--- src/rtl/counter_shiftreg_unit.sv ---
// -----------------------------------------------------------------------------
// counter_shiftreg_unit
//
// Two independent sequential elements sharing one clock and one asynchronous
// active-low reset:
//   * a CNT_WIDTH-bit binary up-counter with enable and synchronous clear
//   * a SR_WIDTH-bit parallel-load, serial-in/serial-out shift register whose
//     shift direction is fixed by the DIRECTION parameter
//
// Parameters:
//   CNT_WIDTH   counter width in bits
//   SR_WIDTH    shift register width in bits (must be >= 2)
//   DIRECTION   1 = shift toward MSB (left), 0 = shift toward LSB (right)
//
// Ports:
//   clk          system clock, all state updates on the rising edge
//   clrn         asynchronous active-low reset, clears both elements
//   cnt_sclr     counter synchronous clear, active-low (beats cnt_en)
//   cnt_en       counter count enable, active-high
//   cnt_q        counter value
//   sr_en        shift register enable, gates both load and shift
//   sr_load      parallel load request (beats shift)
//   sr_data      parallel load data
//   sr_shiftin   serial input bit
//   sr_sclr      shift register synchronous clear, active-low (beats all)
//   sr_q         shift register contents
//   sr_shiftout  serial output: the bit that leaves on the next shift
// -----------------------------------------------------------------------------
module counter_shiftreg_unit #(
   parameter int unsigned CNT_WIDTH = 8,
   parameter int unsigned SR_WIDTH  = 8,
   parameter int unsigned DIRECTION = 1
) (
   input  logic                 clk,
   input  logic                 clrn,
   input  logic                 cnt_sclr,
   input  logic                 cnt_en,
   output logic [CNT_WIDTH-1:0] cnt_q,
   input  logic                 sr_en,
   input  logic                 sr_load,
   input  logic [SR_WIDTH-1:0]  sr_data,
   input  logic                 sr_shiftin,
   input  logic                 sr_sclr,
   output logic [SR_WIDTH-1:0]  sr_q,
   output logic                 sr_shiftout
);

   logic [CNT_WIDTH-1:0] cnt_r;
   logic [SR_WIDTH-1:0]  sr_r;
   logic [SR_WIDTH-1:0]  sr_shifted;

   // ---------------------------------------------------------------------------
   // Counter: clear > enable > hold; wraps modulo 2^CNT_WIDTH, no carry out.
   // ---------------------------------------------------------------------------
   always_ff @(posedge clk or negedge clrn) begin
      if (!clrn) begin
         cnt_r <= '0;
      end else if (!cnt_sclr) begin
         cnt_r <= '0;
      end else if (cnt_en) begin
         cnt_r <= cnt_r + CNT_WIDTH'(1);
      end
   end

   // ---------------------------------------------------------------------------
   // Shift path and serial output selected at elaboration by DIRECTION.
   // The serial output is taken from the end the next shift pushes out.
   // ---------------------------------------------------------------------------
   generate
      if (DIRECTION != 0) begin : g_left
         always_comb begin
            sr_shifted  = {sr_r[SR_WIDTH-2:0], sr_shiftin};
            sr_shiftout = sr_r[SR_WIDTH-1];
         end
      end else begin : g_right
         always_comb begin
            sr_shifted  = {sr_shiftin, sr_r[SR_WIDTH-1:1]};
            sr_shiftout = sr_r[0];
         end
      end
   endgenerate

   // ---------------------------------------------------------------------------
   // Shift register: clear > (enable off: hold) > load > shift.
   // ---------------------------------------------------------------------------
   always_ff @(posedge clk or negedge clrn) begin
      if (!clrn) begin
         sr_r <= '0;
      end else if (!sr_sclr) begin
         sr_r <= '0;
      end else if (sr_en) begin
         if (sr_load) begin
            sr_r <= sr_data;
         end else begin
            sr_r <= sr_shifted;
         end
      end
   end

   assign cnt_q = cnt_r;
   assign sr_q  = sr_r;

endmodule

--- config.mk ---
export PLATFORM = asap7
export DESIGN_NAME = counter_shiftreg_unit
export DESIGN_NICKNAME = d
export VERILOG_FILES = /design/src/rtl/counter_shiftreg_unit.sv
export SDC_FILE = /design/constraint.sdc
export NUM_CORES = 1
export LEC_CHECK = 0
export BUFFER_PORTS_ARGS = -buffer_cell BUFx2_ASAP7_75t_R
export CAP_MARGIN = 15
export CELL_PAD_IN_SITES_DETAIL_PLACEMENT = 1
export CELL_PAD_IN_SITES_GLOBAL_PLACEMENT = 1
export CORE_ASPECT_RATIO = 0.6
export CORE_MARGIN = 1
export CORE_UTILIZATION = 41
export CORNER = TC
export DETAILED_ROUTE_END_ITERATION = 16
export HOLD_SLACK_MARGIN = 5.0
export PLACE_DENSITY = 0.93
export REMOVE_ABC_BUFFERS = 1
export SYNTH_ARGS = -nofsm -noshare
export SYNTH_HDL_FRONTEND = slang
export SYNTH_SLANG_ARGS = --single-unit
--- constraint.sdc ---
# times in ps, capacitances in fF
create_clock -name clk -period 580 [get_ports clk]
set_input_delay 58 -clock clk [delete_from_list [all_inputs] [get_ports clk]]
set_output_delay 58 -clock clk [all_outputs]
set_load 1 [all_outputs]
Word-level counts from Yosys, hierarchy flattened

Cells that the tools add are included.

Bits in registers: 16
Output and inout port bits: 17
Logic and storage cells: 10

Add/sub/neg operators: 1
Equality and inequality tests: 2
Muxes and demuxes: 5

Operators with widths:

| operator                                                                | number |
|---|---|
| 8-bit 2-to-1 mux                                                        | 5 |
| 8-bit by 1-bit adder with 8-bit output, second input constant           | 1 |
| 2-bit by 1-bit inequality test with 1-bit output, second input constant | 1 |
| 2-bit inequality test, second input constant                            | 1 |

Longest topological paths before layout

Gate-level depths: netlist of run 1.

Word-level depth: 3
Gate-level depth with buffers: 6
Gate-level depth less buffers: 4

Worst setup path before layout of run 1

No wires, ideal clock.

Path type: flip-flop to flip-flop
Start: reg cnt_r[0], in the netlist cnt_q[0]
End: reg cnt_r[7], in the netlist cnt_q[7]
Data arrival time: 218.7 ps
Required time: 560.2 ps
Path slack: 341.5 ps
Cell stages (with the launch flop): 5
Period minus slack after synthesis: 238.5 ps
Path through: DFFASRHQNx1 OR3x1 OR5x1 OAI21x1 AND3x2

Word-level cells in the longest chain between the ends: 3

Ends and longest elaborated chain:

| item                                   | line | text |
|---|---|---|
| from (decl)                            | 48   | `logic [CNT_WIDTH-1:0] cnt_r;` |
| from (signal assigned)                 | 61   | `cnt_r <= cnt_r + CNT_WIDTH'(1);` |
| 8-bit by 1-bit adder with 8-bit output | 61   |  |
| 8-bit 2-to-1 mux                       | 60   | `end else if (cnt_en) begin` |
| 8-bit 2-to-1 mux                       | 58   | `end else if (!cnt_sclr) begin` |

Every way passes these cells. The select of a mux whose other input is x is not followed.
A chain may end at the register's enable or synchronous reset.

Final worst setup path of run 1

Same ends and word-level chain as after synthesis.

==> results of run 1 <==
-- worst paths after layout --
check	start	to	slack [ps]
max	cnt_q[0]	cnt_q[7]	325
min	clrn	sr_q[2]	15
max reg2reg	cnt_q[0]	cnt_q[7]	325
min reg2reg	cnt_q[6]	cnt_q[6]	75
max in group asynchronous	clrn	sr_q[7]	542
min in group clk	cnt_sclr	cnt_q[3]	38
-- registers in the layout, summed over array words and instances (netlist names) --
register,flops
cnt_q,8
sr_q,8
-- layer usage --
layer  vias to the layer above  part of all wire [%]
M3                          50                    48
M2                         526                    34
M1                         372                     -
M6                           0                     0
M5                           0                   9.5
M4                          31                   7.4
M7                           -                     0
-- power by group through the flow --
stage	logic, mW	clock network [mW]	registers [mW]
2_1_floorplan	0.00690	0	0.0236
3_3_place_gp	0.0128	0	0.0237
3_5_place_dp	0.0131	0	0.0239
4_1_cts	0.0132	0.0154	0.0232
5_1_grt	0.0138	0.0164	0.0233
6_report	0.0132	0.0152	0.0232
-- placed cells by master, fill, tap and decap left out, types with 2 or more instances in the layout --
cell type	instances
AND3x1	3
INVx1	26
XNOR2x2	2
TIEHIx1	16
DFFASRHQNx1	16
NAND2x1	9
OA211x2	17
BUFx2	35
OAI21x1	4
AND2x2	2
OR3x1	4
-- area by class of cell --
cell class | instances | share of cell area (%)
clock buffers | 3 | 1.36
flip-flops and latches | 16 | 37.7
multi-input cells | 45 | 29.6
repair buffers | 32 | 14.5
well taps | 30 | 5.43
tie cells | 16 | 4.35
inverters | 26 | 7.07
-- worst max-delay path: stages (launching register included) --
cell and delay [ps]:
DFFASRHQNx1 76, OR3x1 45, OR5x1 68, OAI21x1 19, AND3x2 30
-- logic make-up after synthesis --
| family | Yosys count | share of synthesized area [%] |
|---|---|---|
| DFF | 16 | 49.0 |
| AOI/OAI and AO/OA | 23 | 21.4 |
| buffers and inverters | 31 | 12.1 |
| and+or+nand+nor | 20 | 14.5 |
| other | 1 | 0.353 |
| xor gates and xnor gates | 2 | 2.59 |
-- through the flow --
| step | hold WS, ps | area [sq um] | cells | power [mW] | setup WS, ps |
|---|---|---|---|---|---|
| 6_report | 14.8 | 16.1 | 168 | 0.0515 | 325 |
| 5_1_grt | 14.8 | 16.1 | 168 | 0.0536 | 321 |
| 4_1_cts | 15.5 | 16.1 | 168 | 0.0518 | 326 |
| 3_5_place_dp | 68.5 | 15.9 | 165 | 0.0370 | 331 |
| 3_3_place_gp | 68.0 | 15.9 | 165 | 0.0365 | 337 |
| 2_1_floorplan | 36.8 | 12.7 | 103 | 0.0306 | 342 |
==> summary.txt, run 1 <==
STA
  – Max-slew headroom: between 70% and 80%
  – Slew Limit Fails: 0
  – Final Hold Fails: 0
  – FMAX: 3.92 GHz
  – Crit share post-route: 44.0%
  – Total negative setup slack: 0 ps
  – Final min period: 255 ps
  – Worst-margin pin slew: 71.8 ps
  – RSZ-0062 raised after global routing: false
  – Clk_skew: ~3 ps
  – Endpoints failing setup: 0

Global route
  – M2 usage: roughly 13%
  – Vias in the first global route: 971
  – Most crowded layer after global routing: M3
  – Grt M3 use: 13.8%
  – Grt total ovfl: 0
  – First-pass GRT wire length: between 400 and 500 um
  – GRT Overall Usage: under 10%
  – Global Route M4 Usage: 2.48%
  – Largest net degree at the start of global routing: 17

Synthesis
  – Synth top area share: 49.0%
  – Most used flip-flop cell after synthesis: DFFASRHQNx1
  – Top cells by area in the synthesized netlist: DFFASRHQNx1 49%, OA211x2 16%, INVx1 9.2%
  – Synth area leader: DFFASRHQNx1
  – Post-synth ARST share: 100%
  – Cells after Synth: just over 90
  – Synth warn: 1
  – Synth unique cells: 15
  – Seq/Total Area, Yosys: about 49%
  – Count leader, synth: INVx1
  – Syn Area/Cell: 0.133 sq um
  – Synth Register Bits: 16
  – Post-synth top cells: 26 x INVx1, 17 x OA211x2, 16 x DFFASRHQNx1
  – Mapped cell area: around 12 sq um

Pwr
  – Switching share of power: 34.0%
  – PD cells: 3200 nW/um^2
  – Clock power frac: 29.5%
  – Comb pwr share: 25.6%
  – Switch Pwr: roughly 0.018 mW
  – P_int: 0.0340 mW
  – LEAKAGE: 10.7 nW
  – Reg power frac: 45.0%
  – Peak VDD IR: roughly 0.64 mV

Outcome
  – Status: completed

CTS
  – Setup bufs post-CTS: 0
  – CTS buffer count: 3
  – Clock latency on the worst-skew pair: 44 ps
  – Reg clk slew, reported paths: 27 ps
  – Hold_buf cts: 0
  – Num Clock Sinks: 16
  – CTS HTree Levels: 1
  – CTS tree: done
  – CTS Buffer Depth: 2
  – Root buffer cell: BUFx2
  – Post-CTS sizing: 0

Floorplanning
  – # IOs: 33
  – Chip height: 6.26 um
  – Initial Utilization: 43.5%
  – Row count: 15
  – Die Wd: 9.09 um
  – Die ar.: 56.9 sq um
  – Core Footprint: around 28 sq um

Routing
  – M2 wire length: 96 um
  – 1st-pass router iterations: 3
  – Residual DRC: 0
  – Vias per inst: 5.83
  – M3 WL: 137 um
  – Vias: 979
  – Routed WL: 283 um
  – Drt initial violations: 17
  – ANT nets after route: 0
  – Drt wl/cell: around 1.7 um
  – M4 Wirelength: 21 um

Run
  – Max cap viols: 0

Cells and area
  – Register area: between 6 and 7 sq um
  – ANT cells: 0
  – FILL cells: ~220
  – Util after Layout: 56.6%
  – Share of cells above drive strength 1: 41.3%
  – Layout overhead on the synthesized area: 30.0%
  – Multi-input logic area: 4.77 sq um
  – Nets: 156

Setup path
  – CP Launch Type: flip-flop
  – CP arrival: 283 ps
  – Critical path required time: 607 ps
  – Kind of critical path: flip-flop to flip-flop
  – Crit. End Element: flip-flop
  – Crit Path Max Fanout: 5
  – FF-to-FF path depth: 4

Place
  – Routability cong.: 0.476
  – Port Buf Inserts: 32
  – Hpwl dp: around 230 um

Min path
  – Hold Path Class: input port to asynchronous set/reset pin
(Power assumes the default switching activity.)
==> inputs of run 2 (changes only) <==
--- a/config.mk
+++ b/config.mk
@@ -11,11 +11,11 @@
 export CELL_PAD_IN_SITES_GLOBAL_PLACEMENT = 1
 export CORE_ASPECT_RATIO = 0.6
 export CORE_MARGIN = 1
-export CORE_UTILIZATION = 41
+export CORE_UTILIZATION = 34
 export CORNER = TC
 export DETAILED_ROUTE_END_ITERATION = 16
 export HOLD_SLACK_MARGIN = 5.0
-export PLACE_DENSITY = 0.93
+export PLACE_DENSITY = 0.84
 export REMOVE_ABC_BUFFERS = 1
 export SYNTH_ARGS = -nofsm -noshare
 export SYNTH_HDL_FRONTEND = slang
==> constraint.sdc (replaced) <==
# times in ps, capacitances in fF
create_clock -name clk -period 219 [get_ports clk]
set_input_delay 21.9 -clock clk [delete_from_list [all_inputs] [get_ports clk]]
set_output_delay 21.9 -clock clk [all_outputs]
set_load 1 [all_outputs]
==> run 2 against run 1 <==
  * The flow now finishes with violations (setup timing)
  * Sequential cell count unchanged
  * Combinational power grew to 2.9 times the previous value
  * Global-route usage shrank 1.1 points
  * First-iteration DRC count is 76% lower
  * Total power grew to 2.7 times the previous value
  * Cell area rose by 6.4%
  * Largest power group unchanged
==> summary.txt, run 2 (synthesized netlist as in run 1, its figures left out) <==
STA
  – Final Hold Fails: 0 (unchanged)
  – RSZ-0062 raised after global routing: true
  – FMAX: 4.47 GHz (+14%)
  – Max-slew headroom: 77.1% (-0.41 points)
  – Final min period: 224 ps (-31.2 ps)
  – Crit share post-route: 102% (+58 points)
  – Endpoints failing setup: 2 (+2)
  – Slew Limit Fails: 0 (unchanged)
  – Final WS setup: -4.96 ps (-330 ps)
  – Worst-margin pin slew: 73.2 ps (+1.31 ps)
  – Clk_skew: 3.67 ps (+0.749 ps)

Global route
  – Largest net degree at the start of global routing: 17 (unchanged)
  – Vias in the first global route: 1118 (+15%)
  – GRT Overall Usage: 5.76% (-1.1 points)
  – Grt total ovfl: 0 (unchanged)
  – First-pass GRT wire length: 473 um (+5.6%)

Setup path
  – Crit Path Max Fanout: 3 (-2)
  – Reg-to-Reg Start: cnt_q[2]
  – Critical path required time: 247 ps (-360 ps)
  – Crit. End Element: flip-flop
  – CP arrival: 252 ps (-30 ps)
  – RR Endpoint: cnt_q[4]
  – FF-to-FF path depth: 5 (+1)
  – Kind of critical path: flip-flop to flip-flop
  – Crit path from: cnt_q[2]
  – Reg2Reg Setup Slack: -5 ps (-330 ps)
  – CP Launch Type: flip-flop

Pwr
  – LEAKAGE: 12.4 nW (+16%)
  – Switching share of power: 33.7% (-0.36 points)
  – PD cells: 8090 nW/um^2 (+150%)
  – P_int: 0.0920 mW (+170%)
  – Switch Pwr: 0.0467 mW (+170%)
  – Reg power frac: 43.9% (-1.1 points)
  – Total power: 0.139 mW (+170%)
  – Comb pwr share: 27.4% (+1.8 points)
  – Peak VDD IR: 1.74 mV (+170%)
  – Clock power frac: 28.7% (-0.8 points)

Cells and area
  – Share of cells above drive strength 1: 45.6% (+4.3 points)
  – ANT cells: 0 (unchanged)
  – Layout overhead on the synthesized area: 38.4%
  – FILL cells: 260 (+20%)
  – Finished Cell Area: 17.1 sq um (+6.4%)
  – Nets: 167 (+7.1%)
  – Commonest non-fill, non-tap cell in the layout: BUFx2
  – Most frequent cells in the layout: 38 x BUFx2, 26 x INVx1, 17 x OA211x2, 16 x DFFASRHQNx1, 16 x TIEHIx1

CTS
  – CTS buffer count: 3 (unchanged)
  – Clock latency on the worst-skew pair: 43 ps (about the same)
  – CTS HTree Levels: 1 (unchanged)
  – Num Clock Sinks: 16 (unchanged)
  – CTS tree: done
  – Post-CTS sizing: 0 (unchanged)
  – CTS Buffer Depth: 2 (unchanged)
  – Reg clk slew, reported paths: 25 ps (-2 ps)
  – Root buffer cell: BUFx2

Place
  – Port Buf Inserts: 32 (unchanged)
  – Routability cong.: 0.513 (+7.8%)
  – Hpwl dp: 230 um (-0.86%)
  – Post-Place Setup Slack: -6.25 ps (-337 ps)
  – Post-DP Area: 16.5 sq um (+4.0%)

Floorplanning
  – Core Footprint: 35.4 sq um (+25%)
  – Row count: 17 (+2)
  – Initial Utilization: 34.9% (-8.6 points)
  – Die Wd: 9.79 um (+7.7%)
  – Chip height: 6.67 um (+6.7%)
  – # IOs: 33 (unchanged)
  – Die ar.: 65.3 sq um (+15%)

Outcome
  – Failing checks: setup timing
  – Status: complete, but fails checks

Routing
  – Drt initial violations: 4 (-13)
  – Vias: 1025 (+4.7%)
  – Residual DRC: 0 (unchanged)
  – Drt wl/cell: 1.61 um (-4.3%)
  – 1st-pass router iterations: 2 (-1)
  – ANT nets after route: 0 (unchanged)
  – Vias per inst: 5.60 (-3.9%)
  – Routed WL: 295 um (+4.2%)

Run
  – Max cap viols: 0 (unchanged)

Min path
  – Hold Path Class: input port to asynchronous set/reset pin
[run 2: cell count changes in the layout (fill, tap and decap cells not counted), sizes merged]
cell,delta
BUF,+11
[run 2: repair_timing]
| action | CTS | global route |
|---|---|---|
| pin swaps | 3 | 1 |
| hold buffers | 3 | 0 |
| gates cloned | 0 | 0 |
| endpoints found under the hold margin | 21 | 0 |
| setup buffers | 1 | 1 |
| setup endpoints to repair | 4 | 4 |
[run 2: final cells by class]
type,instances,area [sq um],share of cell area [%]
tie,16,0.700,4.09
clock buffer,3,0.219,1.28
tap,34,0.991,5.79
timing repair buffer,43,3.25,19.0
multi-input combinational,45,4.77,27.8
sequential,16,6.07,35.4
inverter,26,1.14,6.64
[run 2: worst max-delay path, cell delays in order, from the launching register on]
cell,delay (ps)
DFFASRHQNx1,65
OR3x1,37
BUFx3,21
OR3x1,35
XNOR2x2,32
AND2x2,19
[run 2: stage by stage]
stage	hold WS (ps)	instances	TNS, ps	utilization [%]
CTS	11.3	182	-10.8	48.1
detailed placement	32.9	175	-10.7	46.6
global route	11.8	183	-21.3	48.3
global placement	31.9	175	0	46.6
finish	12.3	183	-5.70	48.3
floorplan	0.737	103	-19.4	-
[run 2: metal layers]
layer,part of all wire [%],wire length [um],vias to the layer above,track usage [%]
M3,49,145,51,11.8
M7,0,0,-,0
M4,4.7,14,30,1.83
M1,-,-,394,-
M2,36,107,550,10.8
M6,0,0,0,0
M5,9.5,28,0,4.11
[run 2: worst max path at each step]
stage | endpoint | slack [ps] | cells after the start
2_1_floorplan | cnt_q[7] | -19 | 4
3_3_place_gp | cnt_q[4] | 2 | 5
3_5_place_dp | cnt_q[7] | -6 | 4
4_1_cts | cnt_q[4] | -7 | 5
5_1_grt | cnt_q[4] | -10 | 5
6_report | cnt_q[4] | -5 | 5
[run 2: power groups by stage]
stage,clock network [mW],registers (mW),logic [mW]
after floorplan,0,0.0626,0.0183
after global placement,0,0.0623,0.0360
after detailed placement,0,0.0626,0.0369
final,0.0398,0.0608,0.0380
after CTS,0.0403,0.0609,0.0380
after global routing,0.0439,0.0610,0.0399
==> inputs of run 3 (changes only) <==
--- a/config.mk
+++ b/config.mk
@@ -15,7 +15,7 @@
 export CORNER = TC
 export DETAILED_ROUTE_END_ITERATION = 16
 export HOLD_SLACK_MARGIN = 5.0
-export PLACE_DENSITY = 0.84
+export PLACE_DENSITY = 0.85
 export REMOVE_ABC_BUFFERS = 1
 export SYNTH_ARGS = -nofsm -noshare
 export SYNTH_HDL_FRONTEND = slang
==> run 3 against run 2 <==
  * The run now ends clean
  * Wire length down 3.1%
  * Via count unchanged
  * Non-clock buffer count shrank 1
  * Die area unchanged
  * Setup slack improved by 5.0 ps
  * Sequential power about the same
  * Register-to-register slack better by 5 ps
  * Final cell count unchanged
  * Clock-buffer cell count increased by 1
  * Clock power rose by 41%
  * Sequential cell count did not move
  * Core utilization up 0.25 points
  * Critical endpoint is now cnt_q[7]
==> summary.txt, run 3 (synthesized netlist as in run 1, its figures left out) <==
Cells and area
  – Layout overhead on the synthesized area: 39.1%
  – ANT cells: 0 (unchanged)
  – Commonest non-fill, non-tap cell in the layout: BUFx2
  – Multi-input logic area: 4.77 sq um (unchanged)
  – Share of cells above drive strength 1: 45.6% (unchanged)
  – Register area: 6.07 sq um (unchanged)
  – FILL cells: 266 (+2.3%)
  – Most frequent cells in the layout: 38 x BUFx2, 26 x INVx1, 17 x OA211x2, 16 x DFFASRHQNx1, 16 x TIEHIx1
  – Nets: 166 (-0.60%)
  – Finished Cell Area: 17.2 sq um (+0.51%)

Place
  – Post-Place Setup Slack: -4.81 ps (+1.44 ps)
  – Post-DP Area: 16.3 sq um (-1.1%)
  – Port Buf Inserts: 32 (unchanged)
  – Routability cong.: 0.518 (+0.92%)
  – Hpwl dp: 224 um (-2.4%)

Routing
  – Drt initial violations: 25 (+21)
  – ANT nets after route: 0 (unchanged)
  – Routed WL: 286 um (-3.1%)
  – M4 Wirelength: 17 um (+21%)
  – Vias: 1025 (unchanged)
  – Residual DRC: 0 (unchanged)
  – M2 wire length: 107 um (unchanged)
  – Drt wl/cell: 1.56 um (-3.1%)
  – M3 WL: 136 um (-6.2%)
  – 1st-pass router iterations: 2 (unchanged)
  – Vias per inst: 5.60 (unchanged)

Setup path
  – Crit Path Max Fanout: 4 (+1)
  – Crit. End Element: flip-flop
  – CP arrival: 248 ps (-5 ps)
  – Kind of critical path: flip-flop to flip-flop
  – Critical path required time: 248 ps (about the same)
  – CP Launch Type: flip-flop

STA
  – Clk_skew: 4.18 ps (+0.506 ps)
  – Final WS setup: 0.0354 ps (+4.99 ps)
  – FMAX: 4.57 GHz (+2.3%)
  – Crit share post-route: 100% (-2.3 points)
  – Worst-margin pin slew: 70.2 ps (-2.96 ps)
  – Max-slew headroom: 78.1% (+0.92 points)
  – Final Hold Fails: 0 (unchanged)
  – RSZ-0062 raised after global routing: true
  – Slew Limit Fails: 0 (unchanged)
  – Final min period: 219 ps (-4.99 ps)
  – Endpoints failing setup: 0 (-2)

Global route
  – First-pass GRT wire length: 459 um (-3.0%)
  – Vias in the first global route: 1008 (-9.8%)
  – Largest net degree at the start of global routing: 17 (unchanged)
  – GRT Overall Usage: 5.65% (-0.11 points)
  – Grt total ovfl: 0 (unchanged)

Pwr
  – Comb pwr share: 25.1% (-2.3 points)
  – PD cells: 9070 nW/um^2 (+12%)
  – P_int: 0.108 mW (+18%)
  – Switch Pwr: 0.0481 mW (+3.0%)
  – LEAKAGE: 12.4 nW (-0.72%)
  – Reg power frac: 39.0% (-4.9 points)
  – Peak VDD IR: 2.08 mV (+19%)
  – Switching share of power: 30.8% (-2.9 points)
  – Clock power frac: 35.9% (+7.2 points)

Floorplanning
  – Initial Utilization: 34.9% (unchanged)
  – # IOs: 33 (unchanged)
  – Die Wd: 9.79 um (unchanged)
  – Chip height: 6.67 um (unchanged)
  – Row count: 17 (unchanged)
  – Core Footprint: 35.4 sq um (unchanged)
  – Die ar.: 65.3 sq um (unchanged)

CTS
  – Reg clk slew, reported paths: 29 ps (+3 ps)
  – CTS Buffer Depth: 2 (unchanged)
  – Clock latency on the worst-skew pair: 44 ps (about the same)
  – Num Clock Sinks: 16 (unchanged)
  – CTS HTree Levels: 1 (unchanged)
  – CTS tree: done
  – CTS buffer count: 3 (unchanged)
  – Root buffer cell: BUFx2

Min path
  – Hold Path Class: input port to asynchronous set/reset pin

Outcome
  – Status: completed

Run
  – Max cap viols: 0 (unchanged)
==> run 3: cell types whose count changed in the layout (fill, tap and decap cells not counted) <==
cell,previous run,this run
BUFx8,0,1
BUFx3,8,7
==> run 3: area by class of cell <==
cell class	count	share of cell area, %
sequential	16	35.2
tap	34	5.76
tie	16	4.06
multi-input combinational	45	27.7
clock buffer	4	2.29
inverter	26	6.60
timing repair buffer	42	18.4
==> run 3: final timing paths <==
path / start / cells after the start / end / slack (ps)
max in group asynchronous: clrn / 3 / sr_q[4] / 186
setup reg to reg: cnt_q[0] / 4 / cnt_q[7] / 0.04
hold reg to reg: cnt_q[6] / 1 / cnt_q[6] / 75
setup / recovery: cnt_q[0] / 4 / cnt_q[7] / 0.04
min in group clk: cnt_en / 3 / cnt_q[1] / 14
hold / removal: clrn / 3 / cnt_q[2] / 8
==> run 3: power by group through the flow <==
| stage | Clock, mW | Combinational, mW | Sequential, mW |
|---|---|---|---|
| after floorplan | 0 | 0.0183 | 0.0626 |
| after global routing | 0.0596 | 0.0415 | 0.0611 |
| final | 0.0561 | 0.0391 | 0.0609 |
| after CTS | 0.0573 | 0.0379 | 0.0608 |
| after detailed placement | 0 | 0.0368 | 0.0626 |
| after global placement | 0 | 0.0361 | 0.0624 |
==> run 3: repair_timing <==
| item | CTS | global route |
|---|---|---|
| pin swaps | 1 | 1 |
| endpoints found under the hold margin | 21 | 0 |
| hold buffers | 3 | 0 |
| setup buffers | 0 | 3 |
| resized for setup | 0 | 0 |
| setup endpoints to repair | 2 | 3 |
==> run 3: metrics by stage <==
stage / std cells / utilization [%] / hold slack, ps / total power, mW / TNS (ps)
5_1_grt: 183 / 48.6 / 8.25 / 0.162 / -11.8
4_1_cts: 180 / 47.8 / 8.68 / 0.156 / 0
3_3_place_gp: 173 / 46.1 / 33.0 / 0.0985 / -1.17
6_report: 183 / 48.6 / 7.66 / 0.156 / 0
2_1_floorplan: 103 / - / 0.737 / 0.0809 / -19.4
3_5_place_dp: 173 / 46.1 / 32.7 / 0.0994 / -9.31
==> run 3: per-layer routing <==
layer / global-route usage (%) / vias up / share of wire (%)
M4: 1.77 / 31 / 5.9
M7: 0 / - / 0
M5: 3.28 / 0 / 8.7
M2: 12.0 / 547 / 37
M3: 10.9 / 54 / 48
M1: - / 393 / -
M6: 0 / 0 / 0
==> run 3: worst max-delay path, stage by stage (launching register included) <==
cell,delay [ps]
DFFASRHQNx1,67
OR3x1,41
OR5x1,51
OAI21x1,15
AND3x2,30
